<file path="src/rtl/dbus_arbiter_pkg.sv">
// dbus_arbiter_pkg: shared types and size encodings for the peripheral data bus arbiter.
package dbus_arbiter_pkg;

    localparam int DBUS_AW = 64;
    localparam int DBUS_DW = 64;

    // Access size encodings, identical to mem_store_type/mem_load_type
    localparam logic [1:0] SIZE_BYTE  = 2'd1;
    localparam logic [1:0] SIZE_WORD  = 2'd2;
    localparam logic [1:0] SIZE_DWORD = 2'd3;

    typedef enum logic [1:0] {
        DBUS_IDLE,
        DBUS_BUS,
        DBUS_RESP
    } dbus_state_t;

    typedef struct packed {
        logic [DBUS_AW-1:0] addr;
        logic [DBUS_DW-1:0] wdata;
        logic               we;
        logic [1:0]         size;
    } dbus_req_t;

endpackage

</file>
<file path="src/rtl/dbus_arbiter_arb.sv">
// rr_arb2: combinational two-way round-robin picker; on a tie the port that did not own last wins.
module rr_arb2 (
    input  logic [1:0] req,
    input  logic       last_owner,
    output logic [1:0] gnt,
    output logic       win
);
    assign win = (req == 2'b11) ? ~last_owner : req[1];
    assign gnt = (req == 2'b00) ? 2'b00 : (win ? 2'b10 : 2'b01);
endmodule

</file>
<file path="src/rtl/dbus_arbiter.sv">
// dbus_arbiter: shares one MMIO data bus between the core (port 0) and debugger/DMA (port 1),
// one outstanding transaction at a time, with a no-ready timeout abort.
module dbus_arbiter
    import dbus_arbiter_pkg::*;
#(
    parameter int TIMEOUT = 16,
    parameter int AW      = DBUS_AW,
    parameter int DW      = DBUS_DW
) (
    input  logic          clock,
    input  logic          reset,
    input  logic [1:0]    req,
    input  logic [AW-1:0] req_addr0,
    input  logic [AW-1:0] req_addr1,
    input  logic [DW-1:0] req_wdata0,
    input  logic [DW-1:0] req_wdata1,
    input  logic [1:0]    req_we,
    input  logic [1:0]    req_size0,
    input  logic [1:0]    req_size1,
    output logic [1:0]    gnt,
    output logic [1:0]    rvalid,
    output logic [DW-1:0] rdata,
    output logic          rerr,
    output logic          busy,
    output logic          bus_valid,
    output logic [AW-1:0] bus_addr,
    output logic [DW-1:0] bus_wdata,
    output logic          bus_we,
    output logic [1:0]    bus_size,
    input  logic          bus_ready,
    input  logic [DW-1:0] bus_rdata
);
    localparam int TW = $clog2(TIMEOUT + 1);

    dbus_state_t   state;
    dbus_req_t     pl;
    dbus_req_t     cand;
    logic          owner;
    logic          last_owner;
    logic          win;
    logic [1:0]    arb_gnt;
    logic [TW-1:0] timer;

    rr_arb2 u_arb (
        .req       (req),
        .last_owner(last_owner),
        .gnt       (arb_gnt),
        .win       (win)
    );

    assign cand = win ? dbus_req_t'{addr: req_addr1, wdata: req_wdata1, we: req_we[1], size: req_size1}
                      : dbus_req_t'{addr: req_addr0, wdata: req_wdata0, we: req_we[0], size: req_size0};

    assign bus_valid = (state == DBUS_BUS);
    assign busy      = (state != DBUS_IDLE);
    assign rvalid    = (state == DBUS_RESP) ? (owner ? 2'b10 : 2'b01) : 2'b00;
    assign bus_addr  = pl.addr;
    assign bus_wdata = pl.wdata;
    assign bus_we    = pl.we;
    assign bus_size  = pl.size;

    always_ff @(posedge clock or posedge reset) begin
        if (reset) begin
            state      <= DBUS_IDLE;
            pl         <= '0;
            owner      <= 1'b0;
            last_owner <= 1'b1;
            timer      <= '0;
            gnt        <= 2'b00;
            rdata      <= '0;
            rerr       <= 1'b0;
        end else begin
            gnt <= 2'b00;
            case (state)
                DBUS_IDLE: if (|req) begin
                    pl         <= cand;
                    owner      <= win;
                    last_owner <= win;
                    gnt        <= arb_gnt;
                    timer      <= '0;
                    state      <= DBUS_BUS;
                end
                DBUS_BUS: if (bus_ready) begin
                    rdata <= bus_rdata;
                    rerr  <= 1'b0;
                    state <= DBUS_RESP;
                end else if (timer == TW'(TIMEOUT - 1)) begin
                    rdata <= '0;
                    rerr  <= 1'b1;
                    state <= DBUS_RESP;
                end else begin
                    timer <= timer + 1'b1;
                end
                default: state <= DBUS_IDLE;
            endcase
        end
    end
endmodule

</file>
<file path="config.mk">
export PLATFORM = ihp-sg13g2
export DESIGN_NAME = dbus_arbiter
export DESIGN_NICKNAME = d
export VERILOG_FILES = /design/src/rtl/dbus_arbiter_pkg.sv /design/src/rtl/dbus_arbiter_arb.sv /design/src/rtl/dbus_arbiter.sv
export SDC_FILE = /design/constraint.sdc
export NUM_CORES = 1
export LEC_CHECK = 0
export BUFFER_PORTS_ARGS = -buffer_cell sg13g2_buf_2
export CAP_MARGIN = 10
export CORE_ASPECT_RATIO = 1.75
export CORE_MARGIN = 30
export CORE_UTILIZATION = 34
export DETAILED_ROUTE_END_ITERATION = 10
export SLEW_MARGIN = 30
export SYNTH_ARGS = -nofsm -noshare
export SYNTH_HDL_FRONTEND = slang
export SYNTH_HIERARCHICAL = 1
export SYNTH_SLANG_ARGS = --single-unit
</file>
<file path="constraint.sdc">
create_clock -name clock -period 6.4 [get_ports clock]
set_input_delay 1.28 -clock clock [delete_from_list [all_inputs] [get_ports clock]]
set_output_delay 1.28 -clock clock [all_outputs]
set_load 0.05 [all_outputs]
</file>
<file path="ihp-sg13g2_excerpts/config.mk">
# Some lines of ihp-sg13g2/config.mk
# The design's config.mk overrides what is set with ?=.
export DONT_USE_CELLS += \
sg13g2_lgcp_1 \
sg13g2_sighold \
sg13g2_slgcp_1 \
sg13g2_dfrbp_2
export MIN_ROUTING_LAYER    ?= Metal2
export MAX_ROUTING_LAYER    ?= Metal5
</file>
<file path="ihp-sg13g2_excerpts/tech.lef">
# Some lines of ihp-sg13g2/lef/sg13g2_tech.lef
LAYER Metal1
  TYPE ROUTING ;
  DIRECTION HORIZONTAL ;
  PITCH 0.42 ;
  WIDTH 0.16 ;
END Metal1
LAYER Metal2
  TYPE ROUTING ;
  DIRECTION VERTICAL ;
  PITCH 0.48 ;
  WIDTH 0.20 ;
END Metal2
LAYER Metal3
  TYPE ROUTING ;
  DIRECTION HORIZONTAL ;
  PITCH 0.42 ;
  WIDTH 0.20 ;
END Metal3
LAYER Metal4
  TYPE ROUTING ;
  DIRECTION VERTICAL ;
  PITCH 0.48 ;
  WIDTH 0.20 ;
END Metal4
LAYER Metal5
  TYPE ROUTING ;
  DIRECTION HORIZONTAL ;
  PITCH 0.42 ;
  WIDTH 0.20 ;
END Metal5
# Some lines of ihp-sg13g2/lef/sg13g2_stdcell.lef
SITE CoreSite
  CLASS CORE ;
  SIZE 0.48 BY 3.78 ;
END CoreSite
</file>
<file path="ihp-sg13g2_excerpts/setRC.tcl">
# Some lines of ihp-sg13g2/setRC.tcl
# Resistance in kohm and capacitance in pF, per um of wire. Final timing uses extracted values instead.
set_layer_rc -layer Metal2 -resistance 2.53519E-03 -capacitance 1.69121E-04
set_layer_rc -layer Metal3 -resistance 1.54329E-03 -capacitance 1.82832E-04
set_layer_rc -layer Metal4 -resistance 6.31424E-04 -capacitance 1.66454E-04
set_layer_rc -layer Metal5 -resistance 6.84051E-04 -capacitance 8.57431E-05
set_wire_rc -signal -resistance 2.07259E-03 -capacitance 1.73072E-04
set_wire_rc -clock -resistance 2.48603E-03 -capacitance 1.44812E-04
</file>
<file path="ihp-sg13g2_excerpts/cells.lib">
/* An excerpt, not the whole library; the values are those that the flow read. Cells: for some kinds
   of gate, the type with the most total area after synthesis of the first run. It also covers part
   of the worst setup path after layout of the first run. Some of that path's arcs have their delay
   table, in full. Of an arc's conditions, only those that set its delay on the path are kept. The
   other tables are samples, cut to their first index points. Everything else is left out. */
/* ihp-sg13g2/lib/sg13g2_stdcell_typ_1p20V_25C.lib */
library (sg13g2_stdcell_typ_1p20V_25C) {
  delay_model : table_lookup;
  capacitive_load_unit (1,pf);
  leakage_power_unit : "1pW";
  time_unit : "1ns";
  voltage_unit : "1V";
  input_threshold_pct_fall : 50;
  input_threshold_pct_rise : 50;
  nom_temperature : 25;
  nom_voltage : 1.2;
  output_threshold_pct_fall : 50;
  output_threshold_pct_rise : 50;
  slew_lower_threshold_pct_fall : 20;
  slew_lower_threshold_pct_rise : 20;
  slew_upper_threshold_pct_fall : 80;
  slew_upper_threshold_pct_rise : 80;
  operating_conditions (sg13g2_stdcell_typ_1p20V_25C) {
    process : 1;
    temperature : 25;
    voltage : 1.2;
  }
  lu_table_template (TIMING_DELAY_7x7ds1) {
    variable_1 : input_net_transition;
    variable_2 : total_output_net_capacitance;
  }
  power_lut_template (passive_POWER_7x1ds1) {
    variable_1 : input_transition_time;
  }
  cell (sg13g2_buf_2) {
    area : 9.072;
    pin (X) {
      direction : "output";
      function : "A";
      max_capacitance : 0.6;
      timing () {
        related_pin : "A";
        timing_sense : positive_unate;
        timing_type : combinational;
        cell_fall (TIMING_DELAY_7x7ds1) {
          index_1 ("0.0186, 0.0966, 0.174, 0.3294, 0.6408, 1.263, 2.5074");
          index_2 ("0.001, 0.0468, 0.078, 0.1296, 0.216, 0.36, 0.6");
          values ( \
            "0.0610477, 0.122568, 0.157706, 0.215185, 0.311077, 0.470558, 0.736255", \
            "0.0973287, 0.160149, 0.195372, 0.252816, 0.348678, 0.508213, 0.773823", \
            "0.121182, 0.185907, 0.221283, 0.278717, 0.374545, 0.533945, 0.799671", \
            "0.154834, 0.224317, 0.259635, 0.317004, 0.4127, 0.572011, 0.837483", \
            "0.200369, 0.278554, 0.314848, 0.371552, 0.466412, 0.625818, 0.890958", \
            "0.25536, 0.348347, 0.386094, 0.442896, 0.537948, 0.696205, 0.961124", \
            "0.323575, 0.436744, 0.478766, 0.539276, 0.635419, 0.794093, 1.05872" \
          );
        }
      }
    }
    pin (A) {
      direction : "input";
      capacitance : 0.00261926;
      rise_capacitance : 0.002663;
      fall_capacitance : 0.00257552;
    }
  }
  cell (sg13g2_dfrbpq_1) {
    area : 48.9888;
    cell_leakage_power : 510.516;
    pin (Q) {
      direction : "output";
      function : "IQ";
      max_capacitance : 0.3;
    }
    pin (CLK) {
      direction : "input";
      capacitance : 0.00276968;
      rise_capacitance : 0.00296935;
      fall_capacitance : 0.00253673;
      internal_power () {
        rise_power (passive_POWER_7x1ds1) {
          index_1 ("0.0186, 0.0966");
          values ( \
            "0.0110468, 0.0106605" \
          );
        }
      }
    }
    pin (D) {
      direction : "input";
      capacitance : 0.00141962;
      rise_capacitance : 0.00140953;
      fall_capacitance : 0.00142972;
    }
    pin (RESET_B) {
      direction : "input";
      capacitance : 0.00508666;
      rise_capacitance : 0.00509659;
      fall_capacitance : 0.00507838;
    }
    ff (IQ,IQN) {
      clear : "RESET_B'";
      clocked_on : "CLK";
      next_state : "D";
    }
  }
  cell (sg13g2_nor2_1) {
    area : 7.2576;
    pin (Y) {
      direction : "output";
      function : "!(A+B)";
      max_capacitance : 0.3;
      timing () {
        related_pin : "A";
        timing_sense : negative_unate;
        timing_type : combinational;
        cell_rise (TIMING_DELAY_7x7ds1) {
          index_1 ("0.0186, 0.0966, 0.174, 0.3294, 0.6408, 1.263, 2.5074");
          index_2 ("0.001, 0.0234, 0.039, 0.0648, 0.108, 0.18, 0.3");
          values ( \
            "0.0419479, 0.172917, 0.262696, 0.410879, 0.65908, 1.07259, 1.76256", \
            "0.0656106, 0.20404, 0.294121, 0.442904, 0.691418, 1.10509, 1.79543", \
            "0.078468, 0.231196, 0.322426, 0.471306, 0.720053, 1.13415, 1.82326", \
            "0.0942048, 0.278964, 0.376611, 0.528871, 0.778382, 1.19248, 1.88214", \
            "0.113173, 0.354733, 0.468592, 0.635964, 0.89528, 1.31255, 2.0027", \
            "0.138483, 0.462657, 0.607311, 0.806095, 1.09842, 1.54006, 2.23976", \
            "0.171975, 0.607649, 0.801928, 1.06065, 1.41535, 1.92632, 2.68189" \
          );
        }
      }
    }
    pin (A) {
      direction : "input";
      capacitance : 0.00304068;
      rise_capacitance : 0.00301218;
      fall_capacitance : 0.00306918;
    }
    pin (B) {
      direction : "input";
      capacitance : 0.00291906;
      rise_capacitance : 0.00299277;
      fall_capacitance : 0.00284534;
    }
  }
  cell (sg13g2_nor2b_1) {
    area : 9.072;
    cell_leakage_power : 130.258;
    pin (Y) {
      direction : "output";
      function : "!(A+!B_N)";
      max_capacitance : 0.3;
    }
    pin (A) {
      direction : "input";
      capacitance : 0.00292348;
      rise_capacitance : 0.00299738;
      fall_capacitance : 0.00284958;
    }
    pin (B_N) {
      direction : "input";
      capacitance : 0.00226593;
      rise_capacitance : 0.00229613;
      fall_capacitance : 0.00223574;
    }
  }
  cell (sg13g2_o21ai_1) {
    area : 9.072;
    cell_leakage_power : 126.64;
    pin (Y) {
      direction : "output";
      function : "!((A1+A2)*B1)";
      max_capacitance : 0.3;
      timing () {
        related_pin : "B1";
        timing_sense : negative_unate;
        timing_type : combinational;
        when : "(!A1 * A2)";
        cell_rise (TIMING_DELAY_7x7ds1) {
          index_1 ("0.0186, 0.0966, 0.174, 0.3294, 0.6408, 1.263, 2.5074");
          index_2 ("0.001, 0.0234, 0.039, 0.0648, 0.108, 0.18, 0.3");
          values ( \
            "0.0262113, 0.103863, 0.156151, 0.242507, 0.386914, 0.627693, 1.0289", \
            "0.049992, 0.147256, 0.200681, 0.287231, 0.43188, 0.672791, 1.0747", \
            "0.0625123, 0.18345, 0.241251, 0.329751, 0.474512, 0.715363, 1.11694", \
            "0.0802571, 0.241576, 0.311932, 0.411152, 0.56194, 0.803997, 1.20556", \
            "0.103777, 0.328262, 0.421662, 0.547293, 0.722422, 0.979961, 1.38616", \
            "0.13537, 0.446501, 0.576663, 0.744918, 0.972709, 1.28196, 1.72688", \
            "0.176977, 0.604649, 0.788552, 1.02673, 1.33513, 1.7471, 2.29607" \
          );
        }
      }
    }
    pin (A1) {
      direction : "input";
      capacitance : 0.00337155;
      rise_capacitance : 0.00346418;
      fall_capacitance : 0.00327892;
    }
    pin (A2) {
      direction : "input";
      capacitance : 0.0033406;
      rise_capacitance : 0.00352754;
      fall_capacitance : 0.00315366;
    }
    pin (B1) {
      direction : "input";
      capacitance : 0.00320963;
      rise_capacitance : 0.00329962;
      fall_capacitance : 0.00311964;
    }
  }
}
</file>
## Cells and area after synthesis of the first run, for the excerpt's cell types

Instances and area:

| cell type | number | area (um2) |
|---|---|---|
| dfrbpq_1 | 207 | 10140.7 |
| o21ai_1 | 142 | 1288.2 |
| nor2b_1 | 134 | 1215.6 |
| buf_2 | 25 | 226.8 |
| nor2_1 | 4 | 29.0 |
| other types (17) | 481 | 4588.6 |
| all cells | 993 | 17489.0 |

## Cell delays on the worst setup path of the routed design of the first run

Extracted parasitics: loads include the wires, and delays are computed at the effective capacitance, not at the whole load.

| launch | value |
|---|---|
| path type | input to register |
| arrival at the input port | 1.2800 ns |

Arc by arc:

| cell type | pins | transitions | input wire delay (ns) | slew at the input (ns) | output load (pF) | cell delay (ns) | arrival at the output (ns) |
|---|---|---|---|---|---|---|---|
| buf_2 | A->X | fall->fall | 0.0001 | 0.0003 | 0.0162 | 0.0727 | 1.3528 |
| nor2_1 | A->Y | fall->rise | 0.0002 | 0.0361 | 0.0078 | 0.0872 | 1.4403 |
| or2_1 | B->X | rise->rise | 0.0001 | 0.0805 | 0.0109 | 0.1085 | 1.5488 |
| buf_1 | A->X | rise->rise | 0.0002 | 0.0538 | 0.0371 | 0.1686 | 1.7176 |
| buf_1 | A->X | rise->rise | 0.0004 | 0.1563 | 0.0354 | 0.1987 | 1.9167 |
| buf_1 | A->X | rise->rise | 0.0010 | 0.1500 | 0.0287 | 0.1786 | 2.0962 |
| buf_1 | A->X | rise->rise | 0.0007 | 0.1234 | 0.0266 | 0.1654 | 2.2624 |
| buf_1 | A->X | rise->rise | 0.0003 | 0.1147 | 0.0305 | 0.1740 | 2.4367 |
| buf_1 | A->X | rise->rise | 0.0003 | 0.1304 | 0.0314 | 0.1806 | 2.6176 |
| buf_1 | A->X | rise->rise | 0.0005 | 0.1339 | 0.0320 | 0.1835 | 2.8017 |
| nand2_1 | B->Y | rise->fall | 0.0004 | 0.1365 | 0.0040 | 0.0825 | 2.8845 |
| o21ai_1 | B1->Y | fall->rise | 0.0000 | 0.0475 | 0.0033 | 0.0436 | 2.9282 |

| end of the path | value |
|---|---|
| arrival | 2.9282 ns |
| data required time | 6.5137 ns |
| path slack | 3.5855 ns |

==> results of run 1 <==
==> sequential cells by signal, summed over array words and instances (netlist names) <==
| register | flops |
|---|---|
| bus_addr | 64 |
| bus_size | 2 |
| bus_wdata | 64 |
| bus_we | 1 |
| gnt | 2 |
| last_owner | 1 |
| owner | 1 |
| rdata | 64 |
| rerr | 1 |
| state | 2 |
| timer | 5 |
==> critical path: stages <==
cell	delay (ns)
buf_2	0.07
nor2_1	0.09
or2_1	0.11
buf_1	0.17
buf_1	0.20
buf_1	0.18
buf_1	0.17
buf_1	0.17
buf_1	0.18
buf_1	0.18
nand2_1	0.08
o21ai_1	0.04
==> worst min path at each step <==
stage,start,endpoint,slack (ns),cells after the start
floorplan,last_owner,last_owner,0.26,2
global placement,bus_addr[47],bus_addr[47],0.27,2
detailed placement,rerr,rerr,0.27,2
CTS,rerr,rerr,0.28,2
global route,bus_wdata[13],bus_wdata[13],0.29,2
finish,bus_wdata[57],bus_wdata[57],0.28,2
==> routing by layer <==
layer | part of all wire | vias up
Metal5 | 0 | -
Metal1 | - | 4728
Metal4 | 0.0079 | 0
Metal3 | 0.57 | 55
Metal2 | 0.43 | 4078
==> metrics by stage <==
stage / total power [mW] / worst slack, ns / utilization / hold WS, ns / instance area (um2)
final: 6.22 / 3.59 / 0.467 / 0.277 / 23800
after global routing: 6.49 / 3.41 / 0.467 / 0.292 / 23800
after CTS: 6.26 / 3.63 / 0.467 / 0.281 / 23800
after detailed placement: 5.12 / 3.34 / 0.438 / 0.274 / 22300
after global placement: 5.09 / 3.39 / 0.438 / 0.270 / 22300
after floorplan: 4.36 / 1.40 / - / 0.263 / 17500
==> logic make-up after synthesis <==
family	Yosys count	share of synthesized area
buffers and inverters	86	0.0578
AND/OR/NAND/NOR	361	0.173
flip-flops	207	0.580
AO/OA/AOI/OAI	339	0.189
==> layout make-up <==
class | count | area, um2 | share of cell area
flip-flops and latches | 207 | 10100 | 0.426
multi-input cells | 700 | 6340 | 0.266
repair buffers | 666 | 5800 | 0.243
clock buffers | 33 | 1500 | 0.0628
inverters | 9 | 50.8 | 0.00213
clock inverters | 1 | 5.44 | 0.000228
==> where the power goes <==
part           switching, mW  total [mW]  internal (mW)
combinational           1.67        2.33          0.661
clock                  0.379        1.13          0.750
sequential             0.188        2.76           2.57
total                   2.24        6.22           3.98
==> layout by cell type, fill, tap and decap left out, types with 3 or more instances in the layout <==
master / count
nor3_1: 4
buf_1: 134
nand2b_1: 3
inv_1: 9
nor2b_1: 134
a21o_1: 64
or2_1: 3
buf_2: 532
buf_16: 33
nand2_1: 138
and2_1: 71
a21oi_1: 133
o21ai_1: 142
nor2_1: 4
dfrbpq_1: 207
==> out/summary.json, run 1 <==
{
  "outcome": "finished, final reports clean",
  "post_route_cells_drive_above_1_share": 0.351,
  "die-area_um2": 83300,
  "crit_end": "bus_addr[31]",
  "r2r_setup_slack_ns": 4.47,
  "design.core.area_um2": 51000,
  "num-fill-cells": 2988,
  "critPathLaunch": "req[0]",
  "wirelength_metal2_um": 23800,
  "yosysMostFrequentCell": "dfrbpq_1",
  "fanout_violations": 0,
  "grt_antenna_before_repair": 0,
  "postCtsSetupBuffers": 0,
  "path_class": "primary input to flop",
  "grt_util_metal3": 0.173,
  "finalSetupTns_ns": 0,
  "final_cell_count_no_fill": 1616,
  "worstReg2RegEnd": "bus_addr[31]",
  "timing_worst_slew_pin_value_ns": 0.401,
  "dp.cells": 1582,
  "areaGrowthSynthToFinish_pct": 36.3,
  "synthTopCellsByCount": "207 x dfrbpq_1, 142 x o21ai_1, 138 x nand2_1",
  "power.leakage_nw": 1880,
  "max_cap_violations": 0,
  "antenna_violating_nets_post_route": 0,
  "slew_headroom": 0.840,
  "synth.top_cell.area_share": 0.580,
  "post_cts.resized_instances": 0,
  "grt.total_usage": 0.0859,
  "initialDrtViolationCount": 330,
  "timing.rr.start": "state[0]",
  "worstRegToRegCells": 11,
  "max_freq_mhz": 355,
  "cp_max_fo": 8,
  "grt_first_pass_wirelength_um": 78000,
  "maximum_resistive_drop_on_vdd_v": 0.00663,
  "globalRouteOverflowTotal": 0,
  "metal3RoutedLength_um": 31700,
  "numCtsBuffers": 31,
  "nWellTaps": 0,
  "final_min_period_over_clock_period": 0.440,
  "pin_count_of_the_biggest_net_entering_global_routing": 9,
  "detail_route.first_pass.iterations": 4,
  "post_synth_inst_count": 993,
  "worst_hold_path_type": "flop to flop",
  "timing.clock.skew_ns": 0.00608,
  "post_synthesis_instance_area_um2": 17500,
  "final.min_clock_period_ns": 2.81,
  "metal4_usage": 0.000465,
  "drt_wirelength_um": 55900,
  "yosys-top-cells-area": "dfrbpq_1 58%, o21ai_1 7.4%, nor2b_1 7.0%",
  "hpwlAfterDp_um": 48800,
  "final_nets": 1946,
  "yosys_most_used_dff": "dfrbpq_1",
  "pwr_density_cell_nw_per_um2": 261,
  "post_drt_via_cell_ratio": 5.48,
  "drcViolationCount": 0,
  "crit_path_start_kind": "primary input",
  "antenna-diode-count": 0,
  "seq_area_frac_synth": 0.580,
  "port-buffer-count": 532,
  "yosysWarnings": 4,
  "clk_transition_reported_paths_ns": 0.03,
  "synth_cell_types": 22,
  "gr-max-usage-layer": "Metal3",
  "floorplan.initialDensity": 0.343,
  "synth_nets": 1324,
  "critPathRequiredTime_ns": 6.51,
  "crit_path_end_kind": "flop",
  "final_max_slew_viol_count": 0,
  "postCtsHoldBufs": 0,
  "wl_per_cell_um": 34.6,
  "syn_avg_cell_area_um2": 17.6,
  "clockBufferDepth": 3,
  "via_count": 8861,
  "synth_area_leader_cell": "dfrbpq_1",
  "dieHeight_um": 360,
  "die_width_um": 231,
  "dr_wl_metal4_um": 444,
  "grt_setup_unrepaired": "false",
  "synth_seq_cells": 207,
  "grt_pass1_vias": 9635,
  "worst-endpoint-arrival_ns": 2.93,
  "io_pins": 533,
  "finalWeightedCongestion": 0.648,
  "timing.final.setup_violations": 0,
  "cts_tree": "built",
  "gr-usage-metal2": 0.168,
  "finalHoldViolCount": 0,
  "htree_num_levels": 2,
  "rows": 79,
  "cts.sink_count": 207,
  "clkLatencyLatePin_ns": 0.25,
  "ctsRootBufferMaster": "buf_16"
}
Note: power is estimated with default switching activity, not from simulation.
==> run 2, diff against run 1 <==
Clock period 6.4 ns to 2.5 ns, I/O delays scaled along.
==> run 2 against run 1 <==
Compared with the run above: non-clock buffer count up 30; register-to-register slack got worse by 3.5 ns; flip-flop and latch count unchanged; clock power increased to 2.6 times the previous value; total power increased to 2.6 times the previous value; die area unchanged; critical path type unchanged; critical endpoint is now bus_addr[57].
==> out/summary.json, run 2 (synthesis gave the netlist of run 1 again) <==
{
  "final_common_cell": "buf_2",
  "dp.cells": 1612,
  "finalWeightedCongestion": 0.646,
  "final_max_slew_viol_count": 0,
  "worst_hold_path_type": "flop to flop",
  "clk_transition_reported_paths_ns": 0.02,
  "post_route_cells_drive_above_1_share": 0.355,
  "finalSetupTns_ns": 0,
  "areaGrowthSynthToFinish_pct": 38.1,
  "timing_worst_slew_pin_value_ns": 0.391,
  "rows": 79,
  "port-buffer-count": 532,
  "power.leakage_nw": 1850,
  "ctsRootBufferMaster": "buf_16",
  "post-layout-total-power_mw": 16.0,
  "design_area_um2": 24100,
  "critPathRequiredTime_ns": 2.62,
  "final_nets": 1976,
  "finalHoldViolCount": 0,
  "grt_setup_unrepaired": "false",
  "floorplan.initialDensity": 0.343,
  "final_cell_count_no_fill": 1646,
  "outcome": "finished, final reports clean",
  "post-route-util": 0.473,
  "io_pins": 533,
  "postCtsSetupBuffers": 0,
  "maximum_resistive_drop_on_vdd_v": 0.00717,
  "detail_route.first_pass.iterations": 4,
  "via_count": 9036,
  "grt_first_pass_wirelength_um": 77600,
  "pin_count_of_the_biggest_net_entering_global_routing": 9,
  "crit_path_start_kind": "primary input",
  "drt_wirelength_um": 55900,
  "final_min_period_over_clock_period": 0.637,
  "timing.rr.start": "timer[1]",
  "critPathLaunch": "req[1]",
  "power_switching_share": 0.358,
  "final_cell_mix": "546 x buf_2, 207 x dfrbpq_1, 147 x buf_1",
  "placed_standard_cell_area_um2": 22600,
  "wl_per_cell_um": 34.0,
  "post_drt_via_cell_ratio": 5.49,
  "antenna_violating_nets_post_route": 0,
  "max_freq_mhz": 628,
  "numCtsBuffers": 31,
  "cts.sink_count": 207,
  "grt.total_usage": 0.0855,
  "clockBufferDepth": 3,
  "worst-endpoint-arrival_ns": 1.72,
  "post_cts.resized_instances": 0,
  "antenna-diode-count": 0,
  "worstHoldStart": "bus_wdata[32]",
  "die-area_um2": 83300,
  "crit_path_end_kind": "flop",
  "drcViolationCount": 0,
  "final.min_clock_period_ns": 1.59,
  "htree_num_levels": 2,
  "timing.final.setup_violations": 0,
  "grt_antenna_before_repair": 0,
  "cts_tree": "built",
  "timing.clock.skew_ns": 0.00585,
  "nWellTaps": 0,
  "fanout_violations": 0,
  "p_clk_frac": 0.181,
  "cell_internal_pwr_mw": 10.3,
  "design.core.area_um2": 51000,
  "pwr_density_cell_nw_per_um2": 662,
  "globalRouteOverflowTotal": 0,
  "path_class": "primary input to flop",
  "hpwlAfterDp_um": 48600,
  "postCtsHoldBufs": 0,
  "initialDrtViolationCount": 335,
  "cp_max_fo": 8,
  "grt_pass1_vias": 9642,
  "switching_power_mw": 5.73,
  "die_width_um": 231,
  "clkLatencyLatePin_ns": 0.25,
  "power.share.sequential": 0.441,
  "p_comb_frac": 0.378,
  "max_cap_violations": 0,
  "dieHeight_um": 360,
  "slew_headroom": 0.844
}
-- run 2: per-stage QoR --
step | setup slack (ns) | hold slack, ns
after detailed placement | 0.628 | 0.275
final | 0.908 | 0.280
after global routing | 0.762 | 0.292
after global placement | 0.725 | 0.270
after CTS | 0.903 | 0.282
after floorplan | 0.0123 | 0.263
-- run 2: layer usage --
metal / wire, um / part of all wire / vias to the layer above / global-route usage
Metal3: 31900 / 0.57 / 109 / 0.173
Metal4: 685 / 0.012 / 0 / 0.000465
Metal5: 0 / 0 / - / 0
Metal2: 23300 / 0.42 / 4138 / 0.167
Metal1: - / - / 4789 / -
-- run 2: cell type report --
class                           instances  area, um2
Timing Repair Buffer                  696       6110
Inverter                                9       52.6
Fill cell                            3014      26900
Clock inverter                          1       5.44
Multi-Input combinational cell        700       6340
Sequential cell                       207      10100
Clock buffer                           33       1500
-- run 2: critical path, stage by stage --
cell and delay, ns:
buf_2 0.07, inv_1 0.03, a21oi_1 0.25, buf_8 0.18
buf_16 0.08, buf_2 0.07, buf_1 0.13, buf_1 0.15
nor2b_1 0.06, a21oi_1 0.11, o21ai_1 0.08
-- run 2: power groups by stage --
stage / clock, mW / sequential, mW / combinational, mW
CTS: 2.94 / 7.07 / 6.12
global placement: 0 / 7.05 / 6.08
finish: 2.89 / 7.05 / 6.04
global route: 3.05 / 7.18 / 6.47
floorplan: 0 / 9.37 / 1.76
detailed placement: 0 / 7.09 / 6.12
-- run 2: final timing paths --
path | to | slack [ns] | depth (start not counted)
worst min-delay path | bus_wdata[32] | 0.28 | 2
worst max register to register | rdata[2] | 1.01 | 6
worst min register to register | bus_wdata[32] | 0.28 | 2
min in group asynchronous | rdata[38] | 0.68 | 3
worst max-delay path | bus_addr[57] | 0.91 | 11
max in group asynchronous | bus_addr[28] | 1.28 | 5
==> run 3, diff against run 2 <==
Settings changed: ABC_AREA set to 1.
Clock period 2.5 ns to 1.35 ns, I/O delays scaled along.
==> run 3 against run 2 <==
Compared with the run above: clock power rose by 86%; die area fell by 1.0%; register-to-register slack got worse by 0.87 ns; first-iteration DRC count rose by 33%; critical path depth fell by 4; cell count rose by 2.7%; worst hold slack got worse by 0.094 ns; via count rose by 2.2%; routed wire length rose by 7.3%; critical path type is now flop to flop; critical endpoint is now bus_addr[11]; largest cell class unchanged; largest power group unchanged; highest routed layer unchanged.
==> out/summary.json, run 3 <==
{
  "outcome": "finished, final reports clean",
  "grt.total_usage": 0.0930,
  "max_cap_violations": 0,
  "antenna_violating_nets_post_route": 0,
  "final_max_slew_viol_count": 0,
  "cts.sink_count": 207,
  "power.leakage_nw": 1810,
  "finalHoldViolCount": 0,
  "globalRouteOverflowTotal": 0,
  "path_class": "flop to flop",
  "grt_pass1_vias": 9845,
  "wirelength_metal2_um": 27800,
  "switching_power_mw": 10.9,
  "drcViolationCount": 0,
  "seq_area_um2": 10100,
  "yosys-top-cells-area": "dfrbpq_1 59%, nand2_1 22%, nand3_1 9.7%",
  "top_signal_layer_used": "Metal4",
  "drt_wirelength_um": 60000,
  "synth_seq_cells": 207,
  "htree_num_levels": 2,
  "slew_headroom": 0.892,
  "min_to": "bus_addr[7]",
  "worst-endpoint-arrival_ns": 1.34,
  "yosysMostFrequentCell": "nand2_1",
  "pre_cts_slack_ns": -0.0255,
  "rows": 78,
  "worstReg2RegEnd": "bus_addr[11]",
  "syn_avg_cell_area_um2": 16.6,
  "max_freq_mhz": 826,
  "p_comb_frac": 0.382,
  "areaGrowthSynthToFinish_pct": 38.5,
  "yosysWarnings": 4,
  "cell_internal_pwr_mw": 19.2,
  "worstPathCellList": "nor2_2 > o21ai_1 > nor2_2 > buf_4 > buf_1 > nand2_1 > nand3_1",
  "cp_max_fo": 8,
  "pwr_density_cell_nw_per_um2": 1260,
  "clockBufferDepth": 3,
  "final_nets": 2021,
  "num-fill-cells": 2975,
  "io_pins": 533,
  "dp.cells": 1657,
  "die_width_um": 230,
  "maximum_resistive_drop_on_vdd_v": 0.0290,
  "clkLatencyLatePin_ns": 0.25,
  "timing.rr.start": "state[0]",
  "postCtsSetupBuffers": 0,
  "post_drt_via_cell_ratio": 5.46,
  "via_count": 9236,
  "wl_per_cell_um": 35.5,
  "ctsRootBufferMaster": "buf_16",
  "synthTopCellsByCount": "518 x nand2_1, 207 x dfrbpq_1, 184 x nand3_1",
  "floorplan.initialDensity": 0.345,
  "timing.clock.skew_ns": 0.00533,
  "grt_setup_unrepaired": "true",
  "finalWeightedCongestion": 0.662,
  "final_cell_mix": "560 x buf_2, 518 x nand2_1, 207 x dfrbpq_1",
  "post_synth_inst_count": 1039,
  "port-buffer-count": 532,
  "worst_path_largest_cell_delay_ns": 0.21,
  "final_cell_count_no_fill": 1691,
  "nWellTaps": 0,
  "worst_hold_path_type": "primary input to flop",
  "timing.final.setup_violations": 0,
  "hpwlAfterDp_um": 52000,
  "power_switching_share": 0.362,
  "finalSetupTns_ns": 0,
  "multiInputGateArea_um2": 5910,
  "antenna-diode-count": 0,
  "dr_wl_metal4_um": 922,
  "design_area_um2": 23900,
  "synth_cell_types": 21,
  "pin_count_of_the_biggest_net_entering_global_routing": 9,
  "power.share.sequential": 0.439,
  "synth.top_cell.area_share": 0.587,
  "crit_path_end_kind": "flop",
  "worstRegToRegCells": 7,
  "metal3RoutedLength_um": 31300,
  "final_min_period_over_clock_period": 0.896,
  "grt_antenna_before_repair": 0,
  "final_critical_path_setup_slack_ns": 0.140,
  "crit_path_start_kind": "flop",
  "cts_tree": "built",
  "clk_transition_reported_paths_ns": 0.02,
  "dieHeight_um": 358,
  "finalHoldWorstSlack_ns": 0.186,
  "fanout_violations": 0,
  "cp.buffers_inverters": 2,
  "final.min_clock_period_ns": 1.21,
  "final_common_cell": "buf_2",
  "placed_standard_cell_area_um2": 22400,
  "worstHoldStart": "req_addr0[7]",
  "post_synthesis_instance_area_um2": 17300,
  "seq_area_frac_synth": 0.587,
  "initialDrtViolationCount": 444,
  "r2r_setup_slack_ns": 0.14,
  "design.core.area_um2": 50100,
  "post_route_cells_drive_above_1_share": 0.372,
  "timing_worst_slew_pin_value_ns": 0.272,
  "cpLargestDelayFamily": "simple AND/OR/NAND/NOR gates",
  "yosys_most_used_dff": "dfrbpq_1",
  "cpMostUsedCell": "nor2_2",
  "critPathRequiredTime_ns": 1.48,
  "die-area_um2": 82500,
  "grt_first_pass_wirelength_um": 82000,
  "numCtsBuffers": 31,
  "synth_area_leader_cell": "dfrbpq_1",
  "detail_route.first_pass.iterations": 6,
  "synth_nets": 1370,
  "timing.hold.worst_path_depth": 3,
  "critical-path-slowest-cell": "dfrbpq_1",
  "p_clk_frac": 0.179
}
[run 3: cell count changes in the layout (fill, tap and decap cells not counted), sizes merged, moves of 9 or more]
| cell | before | now |
|---|---|---|
| nor2b | 134 | 3 |
| a21oi | 133 | 4 |
| nand3 | 1 | 184 |
| nand2 | 138 | 524 |
| and2 | 71 | 0 |
| buf | 729 | 720 |
| a22oi | 0 | 18 |
| a21o | 64 | 0 |
| o21ai | 142 | 1 |
[run 3: worst register-to-register path: stages, from the launching register on]
cell and delay [ns]:
dfrbpq_1 0.21, nor2_2 0.09, o21ai_1 0.15, nor2_2 0.15, buf_4 0.16, buf_1 0.18, nand2_1 0.08, nand3_1 0.06
[run 3: power by group through the flow]
stage / Combinational, mW / Sequential, mW / Clock (mW)
after CTS: 11.6 / 13.2 / 5.44
after global placement: 11.5 / 13.2 / 0
after detailed placement: 11.6 / 13.2 / 0
final: 11.5 / 13.2 / 5.37
after floorplan: 3.22 / 17.5 / 0
after global routing: 12.3 / 13.4 / 5.65
[run 3: how the worst max path moves through the flow]
stage / start / end / slack (ns) / depth (start not counted)
after CTS: state[0] / bus_addr[11] / 0.08 / 7
after floorplan: state[1] / rvalid[1] / 0.34 / 2
after global routing: state[0] / bus_addr[11] / -0.005 / 7
after detailed placement: req[0] / bus_wdata[25] / -0.03 / 7
after global placement: req[0] / bus_wdata[30] / -0.006 / 7
final: state[0] / bus_addr[11] / 0.14 / 7
[run 3: layer usage]
layer   GRT usage  up-vias
Metal5          0        -
Metal4    0.00202        0
Metal3      0.169      143
Metal2      0.204     4266
Metal1          -     4827
[run 3: through the flow]
step	total power, mW	utilization
detailed placement	24.8	0.447
global placement	24.7	0.447
finish	30.0	0.477
global route	31.3	0.477
CTS	30.2	0.477
floorplan	20.7	-
[run 3: logic make-up (layout without fill, tap and decap cells)]
group                  Yosys count  after routing  share of synthesized area
and+or+nand+nor                726            726                      0.328
buffers and inverters           83            735                     0.0708
AOI/OAI and AO/OA               23             23                     0.0139
DFF                            207            207                      0.587
[run 3: timing repair]
| item | CTS | global route |
|---|---|---|
| resized for setup | 0 | 6 |
| hold buffers | 0 | 0 |
| endpoints found under the setup margin | 0 | 21 |
[run 3: final cells by class]
class | count | area share
multi-input cells | 749 | 0.247
clock buffers | 33 | 0.0626
clock inverters | 1 | 0.000228
inverters | 14 | 0.00433
repair buffers | 687 | 0.262
flip-flops and latches | 207 | 0.424
